`src/rtl/sensor_seq_pkg.sv`:
```
// Shared encodings for the gate-sensor sequence generator: commands, FSM states and the
// {a,b} beam patterns emitted in each phase.
package sensor_seq_pkg;

  localparam logic [1:0] CMD_ENTER      = 2'b00;
  localparam logic [1:0] CMD_EXIT       = 2'b01;
  localparam logic [1:0] CMD_BALK_ENTER = 2'b10;
  localparam logic [1:0] CMD_BALK_EXIT  = 2'b11;

  localparam logic [2:0] IDLE = 3'd0;
  localparam logic [2:0] PH1  = 3'd1;
  localparam logic [2:0] PH2  = 3'd2;
  localparam logic [2:0] PH3  = 3'd3;
  localparam logic [2:0] GAP  = 3'd4;

  localparam logic [1:0] AB_CLEAR = 2'b00;
  localparam logic [1:0] AB_OUTER = 2'b10;
  localparam logic [1:0] AB_INNER = 2'b01;
  localparam logic [1:0] AB_BOTH  = 2'b11;

  // Car coming from the outside blocks a first; balks retreat the way they came.
  function automatic logic [1:0] phase_pattern(input logic [1:0] cmd, input logic [2:0] st);
    logic [1:0] pat;
    pat = AB_CLEAR;
    case (st)
      PH1: pat = (cmd == CMD_ENTER || cmd == CMD_BALK_ENTER) ? AB_OUTER : AB_INNER;
      PH2: pat = AB_BOTH;
      PH3: pat = (cmd == CMD_ENTER || cmd == CMD_BALK_EXIT) ? AB_INNER : AB_OUTER;
      default: pat = AB_CLEAR;
    endcase
    return pat;
  endfunction

endpackage

```
`src/rtl/sensor_seq_gen_if.sv`:
```
// Command handshake, beam outputs and completion tallies of the sensor sequence generator.
interface sensor_seq_gen_if #(
  parameter int unsigned CNT_W = 8
) ();
  logic             cmd_valid;
  logic [1:0]       cmd;
  logic             cmd_ready;
  logic             a;
  logic             b;
  logic             busy;
  logic             done;
  logic [CNT_W-1:0] enters_sent;
  logic [CNT_W-1:0] exits_sent;

  modport master (
    output cmd_valid, cmd,
    input  cmd_ready, a, b, busy, done, enters_sent, exits_sent
  );

  modport slave (
    input  cmd_valid, cmd,
    output cmd_ready, a, b, busy, done, enters_sent, exits_sent
  );
endinterface

```
`src/rtl/dwell_timer.sv`:
```
// Loadable down-counter: expired_o is high while the count sits at 1; it never goes below 1.
module dwell_timer #(
  parameter int unsigned W = 3
) (
  input  logic         clk,
  input  logic         reset,
  input  logic         load_i,
  input  logic [W-1:0] load_val_i,
  output logic         expired_o
);

  logic [W-1:0] cnt_q, cnt_d;

  always_comb begin
    cnt_d = cnt_q;
    if (load_i) begin
      cnt_d = load_val_i;
    end else if (cnt_q > W'(1)) begin
      cnt_d = cnt_q - W'(1);
    end
  end

  always_ff @(posedge clk or posedge reset) begin
    if (reset) begin
      cnt_q <= W'(1);
    end else begin
      cnt_q <= cnt_d;
    end
  end

  assign expired_o = (cnt_q == W'(1));

endmodule

```
`src/rtl/sensor_seq_gen.sv`:
```
// Turns enter/exit/balk commands into timed two-beam sensor waveforms and tallies completed
// enters and exits.
module sensor_seq_gen
  import sensor_seq_pkg::*;
#(
  parameter int unsigned DWELL_CYCLES = 4,
  parameter int unsigned GAP_CYCLES   = 3,
  parameter int unsigned CNT_W        = 8
) (
  input logic             clk,
  input logic             reset,
  sensor_seq_gen_if.slave bus
);

  localparam int unsigned MaxCyc = (DWELL_CYCLES > GAP_CYCLES) ? DWELL_CYCLES : GAP_CYCLES;
  localparam int unsigned TW     = $clog2(MaxCyc + 1);
  localparam logic [TW-1:0] DwellLd = TW'(DWELL_CYCLES);
  localparam logic [TW-1:0] GapLd   = TW'(GAP_CYCLES);

  logic [2:0]       state_q, state_d;
  logic [1:0]       cmd_q, cmd_d;
  logic [1:0]       ab_q, ab_d;
  logic             busy_q, busy_d;
  logic             done_q, done_d;
  logic [CNT_W-1:0] enters_q, enters_d;
  logic [CNT_W-1:0] exits_q, exits_d;
  logic             tmr_load;
  logic [TW-1:0]    tmr_val;
  logic             tmr_exp;
  logic             cmd_ready;
  logic [2:0]       state_inc;

  assign cmd_ready = (state_q == IDLE) && !reset;
  assign state_inc = state_q + 3'd1;

  always_comb begin
    state_d  = state_q;
    cmd_d    = cmd_q;
    ab_d     = ab_q;
    busy_d   = busy_q;
    done_d   = 1'b0;
    enters_d = enters_q;
    exits_d  = exits_q;
    tmr_load = 1'b0;
    tmr_val  = DwellLd;
    case (state_q)
      IDLE: begin
        if (bus.cmd_valid && cmd_ready) begin
          cmd_d    = bus.cmd;
          state_d  = PH1;
          ab_d     = phase_pattern(bus.cmd, PH1);
          busy_d   = 1'b1;
          tmr_load = 1'b1;
        end
      end
      PH1, PH2: begin
        if (tmr_exp) begin
          state_d  = state_inc;
          ab_d     = phase_pattern(cmd_q, state_inc);
          tmr_load = 1'b1;
        end
      end
      PH3: begin
        if (tmr_exp) begin
          state_d  = GAP;
          ab_d     = AB_CLEAR;
          tmr_load = 1'b1;
          tmr_val  = GapLd;
        end
      end
      GAP: begin
        if (tmr_exp) begin
          state_d = IDLE;
          busy_d  = 1'b0;
          done_d  = 1'b1;
          if (cmd_q == CMD_ENTER) enters_d = enters_q + CNT_W'(1);
          if (cmd_q == CMD_EXIT)  exits_d  = exits_q + CNT_W'(1);
        end
      end
      default: begin
        state_d = IDLE;
        ab_d    = AB_CLEAR;
        busy_d  = 1'b0;
      end
    endcase
  end

  always_ff @(posedge clk or posedge reset) begin
    if (reset) begin
      state_q  <= IDLE;
      cmd_q    <= CMD_ENTER;
      ab_q     <= AB_CLEAR;
      busy_q   <= 1'b0;
      done_q   <= 1'b0;
      enters_q <= '0;
      exits_q  <= '0;
    end else begin
      state_q  <= state_d;
      cmd_q    <= cmd_d;
      ab_q     <= ab_d;
      busy_q   <= busy_d;
      done_q   <= done_d;
      enters_q <= enters_d;
      exits_q  <= exits_d;
    end
  end

  dwell_timer #(
    .W (TW)
  ) u_dwell_timer (
    .clk        (clk),
    .reset      (reset),
    .load_i     (tmr_load),
    .load_val_i (tmr_val),
    .expired_o  (tmr_exp)
  );

  assign bus.cmd_ready   = cmd_ready;
  assign bus.a           = ab_q[1];
  assign bus.b           = ab_q[0];
  assign bus.busy        = busy_q;
  assign bus.done        = done_q;
  assign bus.enters_sent = enters_q;
  assign bus.exits_sent  = exits_q;

endmodule

```
`src/flat_wrapper.sv`:
```
// flat-port wrapper written by rule: the top's interface ports become plain ports
module sensor_seq_gen_flat import sensor_seq_pkg::*;
#(
  parameter int unsigned DWELL_CYCLES = 4,
  parameter int unsigned GAP_CYCLES   = 3,
  parameter int unsigned CNT_W        = 8
)
  (clk, reset, bus_cmd_valid, bus_cmd, bus_cmd_ready, bus_a, bus_b, bus_busy, bus_done, bus_enters_sent, bus_exits_sent);
  sensor_seq_gen_if #(.CNT_W(CNT_W)) bus_i ();
  input logic clk;
  input logic reset;
  input wire logic [$bits(bus_i.cmd_valid)-1:0] bus_cmd_valid;
  input wire logic [$bits(bus_i.cmd)-1:0] bus_cmd;
  output wire logic [$bits(bus_i.cmd_ready)-1:0] bus_cmd_ready;
  output wire logic [$bits(bus_i.a)-1:0] bus_a;
  output wire logic [$bits(bus_i.b)-1:0] bus_b;
  output wire logic [$bits(bus_i.busy)-1:0] bus_busy;
  output wire logic [$bits(bus_i.done)-1:0] bus_done;
  output wire logic [$bits(bus_i.enters_sent)-1:0] bus_enters_sent;
  output wire logic [$bits(bus_i.exits_sent)-1:0] bus_exits_sent;
  assign bus_i.cmd_valid = bus_cmd_valid;
  assign bus_i.cmd = bus_cmd;
  assign bus_cmd_ready = bus_i.cmd_ready;
  assign bus_a = bus_i.a;
  assign bus_b = bus_i.b;
  assign bus_busy = bus_i.busy;
  assign bus_done = bus_i.done;
  assign bus_enters_sent = bus_i.enters_sent;
  assign bus_exits_sent = bus_i.exits_sent;
  sensor_seq_gen #(.DWELL_CYCLES(DWELL_CYCLES), .GAP_CYCLES(GAP_CYCLES), .CNT_W(CNT_W)) u_core (.clk(clk), .reset(reset), .bus(bus_i));
endmodule
```
`config.mk`:
```
export PLATFORM = ihp-sg13g2
export DESIGN_NAME = sensor_seq_gen_flat
export DESIGN_NICKNAME = d
export VERILOG_FILES = /design/src/rtl/sensor_seq_pkg.sv /design/src/rtl/sensor_seq_gen_if.sv /design/src/rtl/dwell_timer.sv /design/src/rtl/sensor_seq_gen.sv /design/src/flat_wrapper.sv
export SDC_FILE = /design/constraint.sdc
export NUM_CORES = 1
export LEC_CHECK = 0
export BUFFER_PORTS_ARGS = -buffer_cell sg13g2_buf_2
export CAP_MARGIN = 20
export CORE_MARGIN = 22
export CORE_UTILIZATION = 50
export CTS_CLUSTER_DIAMETER = 40
export DETAILED_ROUTE_END_ITERATION = 12
export PLACE_DENSITY_LB_ADDON = 0.05
export SKIP_CTS_REPAIR_TIMING = 1
export SYNTH_ARGS = -nofsm -noshare
export SYNTH_HDL_FRONTEND = slang
export SYNTH_SLANG_ARGS = --single-unit
```
`constraint.sdc`:
```
create_clock -name clk -period 3.3 [get_ports clk]
set_clock_uncertainty 0.2 [all_clocks]
set_input_delay 0 -clock clk [delete_from_list [all_inputs] [get_ports clk]]
set_output_delay 0 -clock clk [all_outputs]
set_load 0.03 [all_outputs]
```
# Word-level counts from Yosys, hierarchy flattened

Cells that the tools add are included.

Add/subtract/negate cells: 4
$lt $le $gt $ge: 1
Equal/unequal tests: 16
Muxes and demuxes: 24
Bitwise logic cells: 2
Reduce and logical (&&, ||, !) cells: 18

Operators by type and width:

| kind                | number |
|---|---|
| $mux 3              | 8 |
| $add 8x1->8 const B | 2 |
| $eq 3x2->1 const B  | 4 |
| $mux 2              | 6 |
| $pmux 3 s4          | 1 |
| $eq 3x1->1 const B  | 3 |
| $reduce_and 3->1    | 3 |
| $pmux 2 s4          | 1 |
| $reduce_and 4->1    | 2 |
| $eq 2x2->1 const B  | 3 |
| $ne 2x1->1 const B  | 3 |
| $pmux 2 s3          | 1 |
| $mux 1              | 5 |
| $logic_not 2->1     | 2 |
| $add 3x1->3 const B | 1 |
| $eq 3x3->1 const B  | 1 |
| $gt 3x1->1 const B  | 1 |
| $logic_not 3->1     | 1 |
| $logic_or 1x1->1    | 3 |
| $pmux 1 s3          | 1 |
| $reduce_or 3->1     | 1 |
| $sub 3x1->3 const B | 1 |
| $eq 2x1->1 const B  | 1 |
| $logic_and 1x1->1   | 2 |
| other kinds (7)     | 8 |

Register bits after elaboration: 28
Output and inout port bits: 21
Word-level logic and storage cells: 73

# Depth between registers and ports, before layout

Depth in word-level cells: 6
Depth in mapped cells: 6

# Cells and area by module

A second synthesis with hierarchy kept.

Cell total of the unflattened synthesis: 123
Area total of the unflattened synthesis: 2,382.2 um2

By module, submodules not included:

| module         | times used | cells an instance | area an instance (um2) |
|---|---|---|---|
| sensor_seq_gen | 1          | 106               | 2,104.7 |
| dwell_timer    | 1          | 17                | 277.6 |

# Worst setup path after synthesis

OpenSTA, ideal clock, no wires.

Kind: reg-to-reg
From: reg u_core.state_q[1]
To: reg u_core.u_dwell_timer.cnt_q[1]
Setup time: 0.138 ns
Arrival: 1.054 ns
Required time: 2.962 ns
Setup slack: 1.908 ns
Stages on the path, launching flop included: 7
Path buffers: 2
Path through: dfrbpq_1 buf_16 nor4_2 and2_1 buf_2 nor4_1 nor4_1

Word-level cells in the longest chain between the ends: 6
Elaborated cells on any way between the ends: 12

Ends and longest elaborated chain:

| element                                     | line                 | source |
|---|---|---|
| start: declaration                          | sensor_seq_gen.sv:20 | `logic [2:0] state_q, state_d;` |
| start signal: assignment                    | sensor_seq_gen.sv:98 | `state_q <= state_d;` |
| $logic_not 3->1 *                           | sensor_seq_gen.sv:33 | `assign cmd_ready = (state_q == IDLE) && !reset;` |
| $logic_and 1x1->1 *                         | sensor_seq_gen.sv:33 |  |
| via bus_cmd_ready                           | flat_wrapper.sv:14   | `output wire logic [$bits(bus_i.cmd_ready)-1:0] bus_cmd_ready;` |
| $logic_and 1x1->1 *                         | sensor_seq_gen.sv:48 | `if (bus.cmd_valid && cmd_ready) begin` |
| $mux 1 *                                    | sensor_seq_gen.sv:48 |  |
| $pmux 1 s2 *                                | sensor_seq_gen.sv:46 | `case (state_q)` |
| $mux 3 or $reduce_bool 2->1 (tied branches) | -                    |  |
| end signal: assignment                      | dwell_timer.sv:27    | `cnt_q <= cnt_d;` |
| end: declaration                            | dwell_timer.sv:12    | `logic [W-1:0] cnt_q, cnt_d;` |

The timed path passes the listed nets; every way through them passes the cells marked *.
A chain may end at the register's enable or synchronous reset.

# Final worst setup path

From: reg u_core.state_q[0]
To: reg u_core.cmd_q[0]

Word-level cells in the longest chain between the ends: 4

Ends and longest elaborated chain:

| element                             | line                                       | source |
|---|---|---|
| $logic_not 3->1 *                   | sensor_seq_gen.sv:33, sensor_seq_gen.sv:46 |  |
| $logic_and 1x1->1                   | sensor_seq_gen.sv:33                       |  |
| $logic_and 1x1->1                   | sensor_seq_gen.sv:48                       |  |
| $reduce_and 2->1 (no source line) * | -                                          |  |
| end signal: assignment              | sensor_seq_gen.sv:99                       | `cmd_q <= cmd_d;` |
| end: declaration                    | sensor_seq_gen.sv:21                       | `logic [1:0] cmd_q, cmd_d;` |

Every way passes the cells marked *; elsewhere a longest branch is shown, timed or not.

==> impl_summary.md <==
Status
The run finished with clean final reports.

Worst setup path
The data arrival time of the critical path is 1.56 ns. STA classifies the critical path endpoint as a register. Walking the worst path, the cells encountered are buf_1, nor4_2, and2_1, nand2_1, o21ai_1, dlygate4sd3_1. The cell with the biggest individual delay on the critical path is dlygate4sd3_1.

The source of the worst register-to-register timing path is u_core.state_q[0]. The maximum fanout along the worst path is 8. In this design, the stage delay of the slowest critical-path cell is ~0.38 ns. STA puts the critical path data required time at 3.18 ns. The critical path startpoint category is a register.

The cell type group with the largest total delay on the critical path is simple AND/OR/NAND/NOR gates. The launch point of the worst path is u_core.state_q[0]. The critical path is of the reg -> reg type. The critical path contains buffers and inverters numbering 2 combined.

Die
The die is 115 um wide. From bottom edge to top edge, the die measures 115 um. The core area is slightly below 5000 um^2. Pin placement for this block handled 26 I/O pins.

The initial core utilization is 0.526. The die covers around 13,000 um^2. Tap insertion was completed with 0 tapcells. After floorplanning, the core was divided into 18 placement rows.

Finish
The final instance area is 2820 um^2. The count of inserted antenna diode cells is 0. For this run, the share of the core covered by cells in the final layout is 0.587. The share of cells above drive strength 1 is 0.206. The area overhead of the layout relative to synthesis is 11.6%. The final layout contains 172 nets.

Clocking
The clock reaches the later pin of the worst-skew pair after 0.19 ns. The H-tree was split into 2 levels. The number of clock buffers inserted by TritonCTS is 5.

No sink is reached through more buffers than the 2 on the longest clock path. The number of clock sinks is 28. The clock-pin slew reported for the worst setup and hold paths after clock tree synthesis is roughly 0.05 ns. TritonCTS built the clock tree. CTS placed an instance of buf_4 at the clock tree root.

Synth
The mean instance size in the synthesized netlist is 19.6 um^2. The compound-cell area share of the yosys netlist is 0.0560. After synthesis, the largest family of logic cells by area is simple AND/OR/NAND/NOR gates. Of the total synthesized cell area, the portion taken by AND, OR, NAND and NOR gates is 0.228. After technology mapping, the gate count stands at roughly 130.

The proportion of synthesized chip area in sequential cells is 0.543. Of the total synthesized cell area, the portion taken by XOR and XNOR cells is 0.103. Synthesis produced a netlist with a net count of 134. The synthesized design contains 28 register bits.

Of the post-synthesis cell area, the part taken by muxes is 0.00718. Synthesis instantiated 30 different standard cells from the library. For this run, the number of Yosys warnings is 1.

The summed instance area of the synthesized netlist is 2530 um^2.

Power and ir drop
The power dissipated by switching net loads is 260 uW. The leakage power is ~140 nW. The proportion of power drawn by flip-flops and latches is 0.607. Across the VDD grid, the largest voltage drop is 0.00275 V. Cell internal power was estimated by the tool at 733 uW. The share of total power in combinational logic is 0.270. Power spread over the standard cell area amounts to around 350 nW/um^2. Of the total power, the share spent switching nets is 0.262.

The clock network fraction of design power is 0.123. Power comes to 993 uW.

Drt
The number of remaining DRC errors is 0. The wire length on Metal2 is 2.15 mm. Dividing the detail-routed via count by the number of cells gives 6.25.

Wire segments on Metal3 add up to 1.77 mm in the final route. Summed over all layers, the routed wires come to approximately 4 mm. The final antenna-violating net count is 0. After the first detailed-routing iteration, the DRC count stood at 47. The number of detailed-route iterations in the first pass is 4.

Dividing the detail-routed wire length by the instance count gives ~24 um. The detailed-routed wire length on Metal4 is 96 um. The via count is around 1,000.

Timing
The count of final hold-check violations is 0. The number of max-fanout violations in the final report is 0. Of the available clock period, the critical path in the final layout requires 0.508. The highest achievable clock rate is 0.596 GHz. The routed design could run at a clock period as short as ~1.7 ns. Setup repair after global routing left no endpoint under its margin.

The worst slew margin relative to its limit is 0.897. The max-slew violation count is 0. The number of endpoints failing setup at the final stage is 0. After routing, the total negative slack on setup checks comes to 0 ns. Hold timing on the final database bottoms out at a slack of 0.0866 ns. For the pin with the worst max-slew slack, the measured transition is 0.258 ns.

Global routing
Across every metal layer, demand over resource in global routing totals 0.0458. The number of antenna violations at the first check in global routing came to 0. For this run the aggregate overflow at the end of global routing stands at 0. The wire length of the first global-routing pass is 6.41 mm. Entering global routing, the biggest net connects 9 pins.

The via count of the first global-routing pass is 1,033.

Job
Across the run, the number of max-cap violations was 0.

Placed design
The post-detailed-placement cell area is 2660 um^2. The total half-perimeter wirelength after legalization and detailed placement is 3.14 mm. The congestion estimate from routability-driven global placement came to 0.476. During placement, the flow inserted port buffers numbering 25.

Worst hold path
The startpoint identified for the worst hold timing path is u_core.bus.exits_sent[7]. The path category of the worst min-delay check is reg -> reg.
[cell type report]
cell class	instances	area [um^2]
Clock buffer	5	72.6
Fill cell	255	1980
Inverter	3	16.3
Multi-Input combinational cell	92	998
Sequential cell	28	1370
Timing Repair Buffer	37	359
[sequential cells by signal, summed over array words and instances (netlist names)]
name / flops
u_core.bus.enters_sent: 8
u_core.bus.exits_sent: 8
u_core.state_q: 3
u_core.u_dwell_timer.cnt_q: 3
u_core.ab_q: 2
u_core.cmd_q: 2
u_core.bus.busy: 1
u_core.bus.done: 1
[kinds of logic (layout without fill, tap and decap cells)]
kind of cell	Yosys count	in the layout
mux	1	1
buf+inv	9	45
compound gates	14	14
flops	28	28
simple gates	59	59
xor+xnor	18	18
[metrics by stage]
step,setup slack (ns),instances
after floorplan,1.91,129
after global placement,1.97,155
after detailed placement,1.92,155
after CTS,1.91,160
after global routing,1.53,165
final,1.62,165
[metal layers]
layer | track usage | share of wire | vias up
Metal1 | - | - | 539
Metal2 | 0.118 | 0.54 | 472
Metal3 | 0.0710 | 0.44 | 20
Metal4 | 0.000754 | 0.024 | 0
Metal5 | 0 | 0 | -
[worst paths after layout]
kind	to	slack (ns)	cells past startpoint
worst max-delay path	u_core.cmd_q[0]	1.62	6
worst min-delay path	u_core.bus.exits_sent[7]	0.09	1
worst max register to register	u_core.cmd_q[0]	1.62	6
worst min register to register	u_core.bus.exits_sent[7]	0.09	1
max in group asynchronous	u_core.bus.enters_sent[4]	2.02	5
min in group asynchronous	u_core.ab_q[0]	0.34	3
[cells in the final DEF, fill, tap and decap left out]
master,netlist,final
nor4_1,3,3
nor3_1,4,4
o21ai_1,8,8
or2_1,1,1
buf_4,1,5
a221oi_1,2,2
nor4_2,2,2
nor2_1,6,6
and3_1,2,2
nand2_1,9,9
nor3_2,1,1
dfrbpq_1,28,28
mux2_1,1,1
and4_1,2,2
nand3_1,12,12
inv_1,3,3
nor2b_1,4,4
dlygate4sd3_1,0,5
or2_2,1,1
nand2b_1,1,1
buf_1,0,7
xor2_1,2,2
buf_2,1,25
a21o_1,1,1
nand3b_1,1,1
and2_1,7,7
xnor2_1,16,16
a21oi_1,3,3
nand4_1,2,2
or3_1,1,1
[synth_stat cells (all sizes together)]
cell type	number	area share
nor3	5	0.021
and4	2	0.011
nor2	6	0.017
inv	3	0.0065
and3	2	0.010
a21o	1	0.0050
and2	7	0.025
nand3b	1	0.0050
or2	2	0.0079
a21oi	3	0.011
nand4	2	0.0086
buf	6	0.055
or3	1	0.0050
nand2b	1	0.0036
nor4	5	0.030
o21ai	8	0.029
xnor2	16	0.092
nor2b	4	0.014
mux2	1	0.0072
nand2	9	0.026
dfrbpq	28	0.54
xor2	2	0.011
a221oi	2	0.011
nand3	12	0.043
[power groups by stage]
stage          clock network (mW)  registers [mW]  logic (mW)
3_5_place_dp                    0           0.609       0.261
6_report                    0.122           0.603       0.269
3_3_place_gp                    0           0.607       0.255
2_1_floorplan                   0           0.626       0.201
5_1_grt                     0.141           0.611       0.296
4_1_cts                     0.127           0.603       0.260
(Power assumes the default switching activity.)
